--- src/rtl/tap_pkg.sv ---
// Shared TAP definitions: data-register widths and the per-cycle DR operation
// derived from the controller strobes.
package tap_pkg;

   localparam int IDCODE_DR_W = 32;
   localparam int DEBUG_DR_W  = 41;

   typedef enum logic [1:0] {
      DR_IDLE,
      DR_CAPTURE,
      DR_SHIFT,
      DR_UPDATE
   } dr_op_e;

   // Capture wins over shift, shift over update; nothing happens unless selected.
   function automatic dr_op_e dr_op_decode(input logic sel, input logic cap,
                                           input logic sh, input logic upd);
      dr_op_e op;
      op = DR_IDLE;
      if (sel) begin
         if (cap)
            op = DR_CAPTURE;
         else if (sh)
            op = DR_SHIFT;
         else if (upd)
            op = DR_UPDATE;
      end
      return op;
   endfunction

endpackage

--- src/rtl/tap_dr_counter.sv ---
// Saturating shifted-bit counter for a WIDTH-bit data register; eq_width flags
// a scan of exactly WIDTH bits.
module tap_dr_counter #(
   parameter int WIDTH = 32
) (
   input  logic clk,
   input  logic rst_n,
   input  logic clr,
   input  logic inc,
   output logic eq_width
);

   // Wide enough to hold the overlong marker WIDTH+1 for every WIDTH.
   localparam int CNT_W = $clog2(WIDTH + 2);
   localparam logic [CNT_W-1:0] CNT_SAT  = CNT_W'(WIDTH + 1);
   localparam logic [CNT_W-1:0] CNT_FULL = CNT_W'(WIDTH);

   logic [CNT_W-1:0] cnt_q;
   logic [CNT_W-1:0] cnt_next;

   always_comb begin
      cnt_next = cnt_q;
      if (clr)
         cnt_next = '0;
      else if (inc && (cnt_q != CNT_SAT))
         cnt_next = cnt_q + CNT_W'(1);
   end

   always_ff @(posedge clk or negedge rst_n) begin
      if (!rst_n)
         cnt_q <= '0;
      else
         cnt_q <= cnt_next;
   end

   assign eq_width = (cnt_q == CNT_FULL);

endmodule

--- src/rtl/tap_data_reg.sv ---
// JTAG data register: WIDTH-bit capture/shift chain with a length-checked
// update stage and an integrated 1-bit bypass path.
module tap_data_reg
   import tap_pkg::*;
#(
   parameter int               WIDTH     = 32,
   parameter logic [WIDTH-1:0] RESET_VAL = '0,
   parameter bit               LEN_CHECK = 1'b1
) (
   input  logic             tck_i,
   input  logic             trst_ni,
   input  logic             tdi_i,
   input  logic             select_i,
   input  logic             bypassEna_i,
   input  logic             captureDr_i,
   input  logic             shiftDr_i,
   input  logic             updateDr_i,
   input  logic [WIDTH-1:0] captureData_i,
   output logic             tdo_o,
   output logic [WIDTH-1:0] updateData_o,
   output logic             updateStrobe_o,
   output logic             lenError_o
);

   dr_op_e           op;
   logic [WIDTH-1:0] shift_q;
   logic [WIDTH-1:0] update_q;
   logic             bypass_q;
   logic             armed_q;
   logic             tdo_q;
   logic             strobe_q;
   logic             len_err_q;
   logic             cnt_full;
   logic             len_ok;
   logic             upd_try;

   assign op      = dr_op_decode(select_i, captureDr_i, shiftDr_i, updateDr_i);
   assign len_ok  = !LEN_CHECK || cnt_full;
   // Only the first update after a capture acts, so a held strobe pulses once.
   assign upd_try = !bypassEna_i && (op == DR_UPDATE) && armed_q;

   tap_dr_counter #(
      .WIDTH(WIDTH)
   ) u_cnt (
      .clk      (tck_i),
      .rst_n    (trst_ni),
      .clr      (!bypassEna_i && (op == DR_CAPTURE)),
      .inc      (!bypassEna_i && (op == DR_SHIFT)),
      .eq_width (cnt_full)
   );

   always_ff @(posedge tck_i or negedge trst_ni) begin
      if (!trst_ni) begin
         shift_q   <= '0;
         update_q  <= RESET_VAL;
         bypass_q  <= 1'b0;
         armed_q   <= 1'b0;
         tdo_q     <= 1'b0;
         strobe_q  <= 1'b0;
         len_err_q <= 1'b0;
      end else begin
         strobe_q <= upd_try && len_ok;
         if (select_i)
            tdo_q <= bypassEna_i ? bypass_q : shift_q[0];
         if (bypassEna_i) begin
            if (op == DR_CAPTURE)
               bypass_q <= 1'b0;
            else if (op == DR_SHIFT)
               bypass_q <= tdi_i;
         end else begin
            case (op)
               DR_CAPTURE: begin
                  shift_q <= captureData_i;
                  armed_q <= 1'b1;
               end
               DR_SHIFT:   shift_q <= {tdi_i, shift_q[WIDTH-1:1]};
               DR_UPDATE: begin
                  if (armed_q) begin
                     armed_q <= 1'b0;
                     if (len_ok) begin
                        update_q  <= shift_q;
                        len_err_q <= 1'b0;
                     end else begin
                        len_err_q <= 1'b1;
                     end
                  end
               end
               default: ;
            endcase
         end
      end
   end

   assign tdo_o          = tdo_q;
   assign updateData_o   = update_q;
   assign updateStrobe_o = strobe_q;
   assign lenError_o     = len_err_q;

endmodule
--- config.mk ---
export PLATFORM = asap7
export DESIGN_NAME = tap_data_reg
export DESIGN_NICKNAME = d
export VERILOG_FILES = /design/src/rtl/tap_pkg.sv /design/src/rtl/tap_dr_counter.sv /design/src/rtl/tap_data_reg.sv
export SDC_FILE = /design/constraint.sdc
export NUM_CORES = 1
export LEC_CHECK = 0
export CAP_MARGIN = 20
export CORE_MARGIN = 1
export CORE_UTILIZATION = 55
export CORNER = TC
export DETAILED_ROUTE_END_ITERATION = 12
export DONT_BUFFER_PORTS = 1
export HOLD_SLACK_MARGIN = 6.0
export PLACE_DENSITY_LB_ADDON = 0.3
export SYNTH_ARGS = -nofsm -noshare
export SYNTH_HDL_FRONTEND = slang
export SYNTH_HIERARCHICAL = 1
export SYNTH_MINIMUM_KEEP_SIZE = 0
export SYNTH_SLANG_ARGS = --single-unit
--- constraint.sdc ---
# times in ps, capacitances in fF
create_clock -name tck_i -period 430 [get_ports tck_i]
set_input_delay 64.5 -clock tck_i [delete_from_list [all_inputs] [get_ports tck_i]]
set_output_delay 64.5 -clock tck_i [all_outputs]
set_load 3 [all_outputs]
==> results of run 1 <==
-- logic make-up after synthesis --
group                     Yosys count  synth area share (%)
and+or+nand+nor                    86                  14.6
AOI/OAI and AO/OA                 110                  24.1
DFF                                75                  52.4
buffers and inverters              71                  8.08
other                               2                 0.161
xor gates and xnor gates            2                 0.618
-- power breakdown --
part           switching [W]  internal (W)
registers          0.0000178      0.000196
clock network      0.0000667     0.0000480
logic              0.0000332     0.0000253
-- through the flow --
stage	total power, W	hold WS (ps)	utilization, %
3_3_place_gp	0.000266	45.3	60.1
5_1_grt	0.000400	8.67	64.3
4_1_cts	0.000389	13.2	64.3
2_1_floorplan	0.000263	43.3	-
6_report	0.000387	14.6	64.3
3_5_place_dp	0.000267	44.9	60.1
-- area by class of cell --
class / instances / share of cell area, %
repair buffers: 40 / 5.07
flip-flops and latches: 75 / 46.0
clock buffers: 14 / 2.08
inverters: 48 / 3.44
clock inverters: 1 / 0.118
multi-input cells: 198 / 34.6
tie cells: 75 / 5.31
well taps: 72 / 3.40
-- cell usage after synthesis --
library cell	n	area share, %
AND2x2	3	0.48
AND2x4	1	0.27
AND3x1	35	5.6
AND4x1	1	0.19
AND5x1	1	0.21
AND5x2	1	0.54
AO21x1	6	0.97
AOI21x1	33	7.1
AOI22x1	31	8.3
BUFx2	7	0.94
BUFx3	10	1.6
BUFx6f	6	1.6
DFFASRHQNx1	75	52
INVx1	46	3.7
INVx2	2	0.21
NAND2x1	33	5.3
NAND2x2	1	0.27
NOR2x1	3	0.48
OA211x2	3	0.64
OA21x2	34	6.4
OAI21x1	2	0.43
OAI22x1	1	0.27
OR2x2	1	0.16
OR3x1	3	0.48
OR4x1	2	0.38
OR5x1	1	0.21
TIEHIx1	2	0.16
XNOR2x1	1	0.32
XOR2x2	1	0.30
-- flip-flops by register name (all words and copies together) (netlist names) --
name	count
bypass_q	1
shift_q	32
updateStrobe_o	1
u_cnt/cnt_q	6
armed_q	1
tdo_o	1
updateData_o	32
lenError_o	1
-- cells in the final DEF, fill, tap and decap left out, types with 2 or more instances in the layout --
cell and instances:
INVx2 2, NAND2x1 33, NOR2x1 3, BUFx3 3, BUFx2 47, OR3x1 3, AOI21x1 33, TIEHIx1 75
INVx1 46, AND2x2 3, OR4x1 2, AOI22x1 31, BUFx10 2, OAI21x1 2, OA21x2 34, AO21x1 6
AND3x1 35, DFFASRHQNx1 75, OA211x2 3
-- metal layers --
metal | track usage (%) | wire length, um | vias up
M7 | 0 | 0 | -
M6 | 0 | 0 | 0
M5 | 3.39 | 47 | 0
M4 | 3.08 | 111 | 56
M3 | 16.2 | 443 | 245
M2 | 19.9 | 336 | 1961
M1 | - | - | 1290
-- how the worst max path moves through the flow --
stage / endpoint / slack [ps] / cells after the start / start
2_1_floorplan: u_cnt/cnt_q[3] / 161 / 7 / captureDr_i
3_3_place_gp: updateData_o[0] / 142 / 4 / u_cnt/cnt_q[1]
3_5_place_dp: updateData_o[0] / 137 / 4 / u_cnt/cnt_q[1]
4_1_cts: updateData_o[0] / 128 / 4 / u_cnt/cnt_q[1]
5_1_grt: updateData_o[0] / 121 / 4 / u_cnt/cnt_q[1]
6_report: updateData_o[0] / 127 / 4 / u_cnt/cnt_q[1]
-- critical path, delay by kind of cell, from the launching register on --
family / cells / cell delay, ps
AOI/OAI and AO/OA: 1 / 46
DFF: 1 / 84
and+or+nand+nor: 3 / 149
==> flow_summary.ini, run 1 <==
[worst_setup_path]
max_stage_delay_ps = 84
crit_path_cell_trace = AND5x1 -> AND2x2 -> NAND2x2 -> OA21x2
timing.rr.start = u_cnt/cnt_q[1]
start_kind = register
crit_fanout = 34
r2r_end = updateData_o[0]
path_class = reg -> reg
crit_path_end_kind = register
r2r_cells = 4
cp_slowest_cell = DFFASRHQNx1
cp.arrival_ps = 346
rrSetupSlack_ps = 127
cp_data_required_time_ps = 473

[sta]
relSlewSlack_pct = 42.7
finalSetupViolCount = 0
finalWorstSetupSlack_ps = 127
worstMarginPinSlew_ps = 183
fin_skew_ps = 7.26
finalHoldViolCount = 0
fmax_mhz = 3300
fin_tns_setup_ps = 0
min_period_ps = 303
fin_crit_sh_pct = 70.4
rsz0062_at_grt = no
slew_violations = 0

[placement]
post-place-ws_ps = 137
routabilityCongestion = 0.533
dp_cells = 472
io_buffer_count = 0
dp_hpwl_um = 633
placed_area_um2 = 57.7

[route]
dr.pass1.iters = 3
viasPerCell = 6.79
ant_nets = 0
num_vias = 3552
wl_per_cell_um = 1.80
drt_iter0_drc = 138
drc_errors = 0
drt_wl_total_um = 939

[clocking]
cts_hold_buf = 36
cts_tree = done
htree_levels = 3
cts_buffer_depth = 2
clock-sinks = 75
cts_root_buf = BUFx2
post-cts-setup-buffer-count = 0
cts_buffers = 9
insertion_delay_ps = 64
path_clk_slew_ps = 37

[hold_path]
hold_path_class = in -> async

[floorplan]
ios = 75
core_area_um2 = 96.1
die_h_um = 11.9
start_util_pct = 56.5
num_rows = 36
die_w_um = 11.9
die-area_um2 = 142

[power_and_ir_drop]
powerDensity_nw_per_um2 = 6260
ir_drop_v = 0.00192
cellLeakagePower_nw = 42.4

[finish]
instances_no_fill = 523
fillers = 515
multiInputGateArea_um2 = 21.4
area_growth_pct = 13.9
seq_area_um2 = 28.4
finish.instance_area_um2 = 61.8
fin_nets = 487
drive_above_1_share_pct = 22.6
antenna_cells = 0

[logic_synthesis]
synth.distinct_cells = 29
yosysSeqAreaShare_pct = 52.4
syn-cell-area_um2 = 54.3
yosysWarnings = 33
syn_inst = 346
yosys_register_bits = 75
avgSynthCellArea_um2 = 0.157

[status]
status = completed

[global_route]
grt_usage_pct = 8.58
overflow = 0
grt_max_degree = 76
grt_pass1_wl_mm = 1.55
grt_pass1_vias = 3377

[flow_run]
cap_violations = 0
(Power assumes the default switching activity.)
==> run 2: changes to the inputs <==
--- a/config.mk
+++ b/config.mk
@@ -5,6 +5,7 @@
 export SDC_FILE = /design/constraint.sdc
 export NUM_CORES = 1
 export LEC_CHECK = 0
+export ABC_AREA = 1
 export CAP_MARGIN = 20
 export CORE_MARGIN = 1
 export CORE_UTILIZATION = 55
==> constraint.sdc (replaced) <==
# times in ps, capacitances in fF
create_clock -name tck_i -period 305 [get_ports tck_i]
set_input_delay 45.75 -clock tck_i [delete_from_list [all_inputs] [get_ports tck_i]]
set_output_delay 45.75 -clock tck_i [all_outputs]
set_load 3 [all_outputs]
==> run 2 against run 1 <==
Power is 67% higher. Register-to-register slack got worse by 94 ps. Sequential power is 21% higher. Setup slack got worse by 94 ps. Critical path depth up 3. Utilization rose by 0.21 points. Critical endpoint is now updateData_o[6]. Highest routed layer unchanged.
==> flow_summary.ini, run 2 <==
[worst_setup_path]
path_class = reg -> reg
max_stage_delay_ps = 84
crit_fanout = 17
crit_path_cell_trace = NAND2x2 -> NOR2x2 -> AND3x1 -> INVx2 -> BUFx3 -> OAI21x1 -> NAND2x2
cp.arrival_ps = 317
start_kind = register
cp_data_required_time_ps = 350
cp_slowest_cell = DFFASRHQNx1
crit_path_end_kind = register
cpMostUsedCell = NAND2x2

[sta]
relSlewSlack_pct = 53.9
fmax_mhz = 3670
fin_skew_ps = 4.02
holdWs_ps = 11.7
slew_violations = 0
worstMarginPinSlew_ps = 147
min_period_ps = 272
fin_tns_setup_ps = 0
fin_crit_sh_pct = 89.2
rsz0062_at_grt = no
finalSetupViolCount = 0
finalHoldViolCount = 0

[finish]
area_growth_pct = 15.3
layout_common_cells = INVx1 (75), DFFASRHQNx1 (75), TIEHIx1 (75)
fin_nets = 658
antenna_cells = 0
drive_above_1_share_pct = 24.1
finish.instance_area_um2 = 79.5

[placement]
dp_hpwl_um = 871
placed_area_um2 = 73.4
io_buffer_count = 0
routabilityCongestion = 0.522

[status]
status = completed

[logic_synthesis]
async_flop_share_pct = 100
yosysSeqAreaShare_pct = 41.3
synth_top_area_share_pct = 41.3
avgSynthCellArea_um2 = 0.140
syn-cell-area_um2 = 68.9
synth_area_leaders = DFFASRHQNx1 (41%), OAI21x1 (9.3%), NAND3x1 (7.9%), NAND2x1 (7.9%), NAND2x2 (7.2%)
syn_inst = 493
yosys_register_bits = 75
synth-main-ff-cell = DFFASRHQNx1
synth.distinct_cells = 26
yosysWarnings = 33
yosys.cell_count.top_type = INVx1
synth_commonest_cells = INVx1 (76), DFFASRHQNx1 (75), NAND2x1 (62)
yosysTopAreaCell = DFFASRHQNx1

[floorplan]
die_w_um = 13.2
start_util_pct = 56.0
die-area_um2 = 174
num_rows = 41
core_area_um2 = 123
ios = 75
die_h_um = 13.2

[global_route]
grt_pass1_wl_mm = 2.04
grt_usage_pct = 8.98
grt_pass1_vias = 4288
overflow = 0
grt_max_degree = 76

[power_and_ir_drop]
ir_drop_v = 0.00422
cellLeakagePower_nw = 52.4
powerDensity_nw_per_um2 = 8120

[flow_run]
cap_violations = 0

[clocking]
insertion_delay_ps = 64
cts_buffer_depth = 2
path_clk_slew_ps = 25
cts_buffers = 9
cts_root_buf = BUFx4
htree_levels = 3
cts_tree = done
clock-sinks = 75

[route]
ant_nets = 0
dr.pass1.iters = 2
drt_wl_total_mm = 1.20
drc_errors = 0
viasPerCell = 6.16
num_vias = 4342
wl_per_cell_um = 1.70
drt_iter0_drc = 99

[hold_path]
hold_path_class = in -> reg
run 2: routing by layer:
| metal | share of wire (%) | wire, um | track usage [%] |
|---|---|---|---|
| M2 | 36 | 426 | 19.2 |
| M3 | 52 | 618 | 18.6 |
| M4 | 8.8 | 105 | 3.12 |
| M5 | 3.8 | 46 | 3.09 |
| M6 | 0 | 0 | 0 |
| M7 | 0 | 0 | 0 |
run 2: worst max-delay path: cells and delay by family, from the launching register on:
kind | cells | cell delay [ps]
flops | 1 | 84
simple gates | 4 | 81
buf+inv | 2 | 56
compound gates | 1 | 23
run 2: metrics by stage:
| stage | setup WS, ps | instances | utilization (%) | power [W] |
|---|---|---|---|---|
| after floorplan | 8.36 | 566 | - | 0.000401 |
| after global placement | 44.8 | 634 | 59.6 | 0.000409 |
| after detailed placement | 38.7 | 634 | 59.6 | 0.000411 |
| after CTS | 37.1 | 701 | 64.3 | 0.000647 |
| after global routing | 24.2 | 705 | 64.6 | 0.000669 |
| final | 32.8 | 705 | 64.6 | 0.000646 |
run 2: report_power, final:
part | leakage [nW] | switching, W | internal, W
clock network | 2.63 | 0.000101 | 0.000118
logic | 37.9 | 0.000106 | 0.0000593
registers | 12.0 | 0.0000180 | 0.000242
run 2: cell type report:
class | instances | area (um^2)
clock buffers | 14 | 1.88
clock inverters | 2 | 0.146
fillers | 613 | 43.7
inverters | 81 | 3.67
multi-input cells | 306 | 34.1
flip-flops and latches | 75 | 28.4
well taps | 82 | 2.39
tie cells | 75 | 3.28
repair buffers | 70 | 5.54
run 2: timing repair:
action                    CTS  global route
hold buffers               51             4
hold endpoints to repair  110             6
setup buffers               0             0
run 2: final timing paths:
kind                                start               to  slack (ps)  cells past startpoint
max                        u_cnt/cnt_q[2]  updateData_o[6]          33                      7
min                             shiftDr_i          armed_q          12                      4
max reg2reg                u_cnt/cnt_q[2]  updateData_o[6]          33                      7
min reg2reg                    lenError_o       lenError_o          58                      1
max in group asynchronous         trst_ni          armed_q         239                      3
min in group asynchronous         trst_ni  updateData_o[4]          16                      3
run 2: logic make-up (layout without fill, tap and decap cells):
kind of cell / after synthesis / after routing / share of synthesized area, %
flip-flops: 75 / 75 / 41.3
XOR/XNOR: 1 / 1 / 0.233
buffers and inverters: 110 / 167 / 9.10
other: 2 / 75 / 0.127
AO/OA/AOI/OAI: 99 / 99 / 15.7
AND/OR/NAND/NOR: 206 / 206 / 33.6
==> run 3: changes to the inputs <==
--- a/config.mk
+++ b/config.mk
@@ -12,8 +12,9 @@
 export CORNER = TC
 export DETAILED_ROUTE_END_ITERATION = 12
 export DONT_BUFFER_PORTS = 1
+export GPL_ROUTABILITY_DRIVEN = 0
 export HOLD_SLACK_MARGIN = 6.0
-export PLACE_DENSITY_LB_ADDON = 0.3
+export PLACE_DENSITY_LB_ADDON = 0.2
 export SYNTH_ARGS = -nofsm -noshare
 export SYNTH_HDL_FRONTEND = slang
 export SYNTH_HIERARCHICAL = 1
==> run 3 against run 2 <==
Maximum frequency grew 1.1%. Register-to-register slack gained 3 ps. Combinational power is essentially flat. First-iteration DRC count shrank 28%. Wire length shrank 2.1%. Non-clock buffer count shrank 7. Critical endpoint is now lenError_o. Critical path depth is the same. Largest power group unchanged.
==> flow_summary.ini, run 3 (synthesized netlist as in run 2, its figures left out) <==
[worst_setup_path]
crit_path_cell_trace = NAND2x2 -> NOR2x2 -> AND3x1 -> INVx2 -> BUFx6f -> NOR2x2 -> AOI21x1
critPathBufInv = 2
crit_fanout = 33
crit_path_end_kind = register
cp_data_required_time_ps = 350
cpMostUsedCell = NOR2x2
max_stage_delay_ps = 86
cp.arrival_ps = 315
path_delay_family = simple AND/OR/NAND/NOR gates
path_class = reg -> reg
start_kind = register
cp_slowest_cell = DFFASRHQNx1

[placement]
dp_cells = 630
io_buffer_count = 0
dp_hpwl_um = 801
placed_area_um2 = 73.2

[finish]
final_util_pct = 64.1
drive_above_1_share_pct = 23.2
antenna_cells = 0
finish.instance_area_um2 = 79.0
layout_common_cells = INVx1 (75), DFFASRHQNx1 (75), TIEHIx1 (75)
area_growth_pct = 14.6
instances_no_fill = 698
fin_nets = 651

[floorplan]
ios = 75
num_rows = 41
die_w_um = 13.2
die-area_um2 = 174
core_area_um2 = 123
start_util_pct = 56.0
die_h_um = 13.2

[clocking]
cts_hold_buf = 48
htree_levels = 3
cts_root_buf = BUFx4
cts_buffers = 9
clock-sinks = 75
post-cts-setup-buffer-count = 0
cts_buffer_depth = 2
insertion_delay_ps = 63
path_clk_slew_ps = 23
cts_tree = done

[power_and_ir_drop]
power_w = 0.000636
pwr-share-clk_pct = 33.4
p_comb_share_pct = 25.7
power_frac_seq_pct = 40.9
swShare_pct = 35.7
ir_drop_v = 0.00465
cellLeakagePower_nw = 51.8
intPower_w = 0.000409
powerDensity_nw_per_um2 = 8060
power_switching_w = 0.000227

[global_route]
overflow = 0
grt_pass1_wl_mm = 1.96
grt_max_degree = 76
grt_usage_pct = 8.70
grt_pass1_vias = 4050

[route]
wl_per_cell_um = 1.68
drt_wl_total_mm = 1.17
drc_errors = 0
ant_nets = 0
num_vias = 4286
dr.pass1.iters = 4
drt_iter0_drc = 71
viasPerCell = 6.14

[sta]
fin_skew_ps = 3.58
finalSetupViolCount = 0
fmax_mhz = 3710
slew_violations = 0
fin_tns_setup_ps = 0
relSlewSlack_pct = 38.7
rsz0062_at_grt = no
worstMarginPinSlew_ps = 196
finalHoldViolCount = 0
min_period_ps = 269
fin_crit_sh_pct = 88.3

[status]
status = completed

[flow_run]
cap_violations = 0

[hold_path]
hold_path_class = in -> reg
-- run 3: cell count changes in the layout (fill, tap and decap cells not counted), sizes merged --
cell  change
BUF       -7
-- run 3: path summary, 6_finish.rpt --
kind	from	endpoint	slack, ps	cells past startpoint
hold / removal	select_i	tdo_o	11	2
setup / recovery	u_cnt/cnt_q[4]	lenError_o	36	7
max in group asynchronous	trst_ni	tdo_o	224	3
hold reg to reg	lenError_o	lenError_o	57	1
min in group asynchronous	trst_ni	updateData_o[4]	11	3
setup reg to reg	u_cnt/cnt_q[4]	lenError_o	36	7
-- run 3: final cells by class --
| cell class | instances | area [um^2] |
|---|---|---|
| Clock buffer | 14 | 1.75 |
| Clock inverter | 2 | 0.175 |
| Fill cell | 659 | 44.1 |
| Inverter | 81 | 3.67 |
| Multi-Input combinational cell | 306 | 34.1 |
| Sequential cell | 75 | 28.4 |
| Tap cell | 82 | 2.39 |
| Tie cell | 75 | 3.28 |
| Timing Repair Buffer | 63 | 5.15 |
-- run 3: per-stage QoR --
stage | setup slack, ps | hold WS (ps)
2_1_floorplan | 8.36 | 24.6
3_3_place_gp | 36.8 | 26.2
3_5_place_dp | 32.1 | 26.0
4_1_cts | 34.8 | 6.18
5_1_grt | 27.9 | 6.23
6_report | 35.8 | 10.6
-- run 3: power by group through the flow --
stage	logic [W]	registers (W)	clock network (W)
after global routing	0.000173	0.000262	0.000224
after detailed placement	0.000144	0.000267	0
after global placement	0.000142	0.000267	0
final	0.000163	0.000260	0.000213
after CTS	0.000163	0.000261	0.000214
after floorplan	0.000138	0.000263	0
-- run 3: routing by layer --
| layer | wire length, um | share of wire, % | vias to the layer above | global-route usage (%) |
|---|---|---|---|---|
| M1 | - | - | 1671 | - |
| M2 | 426 | 36 | 2376 | 18.9 |
| M3 | 600 | 51 | 187 | 17.7 |
| M4 | 97 | 8.3 | 52 | 2.92 |
| M5 | 48 | 4.1 | 0 | 3.28 |
| M6 | 0 | 0 | 0 | 0 |
| M7 | 0 | 0 | - | 0 |
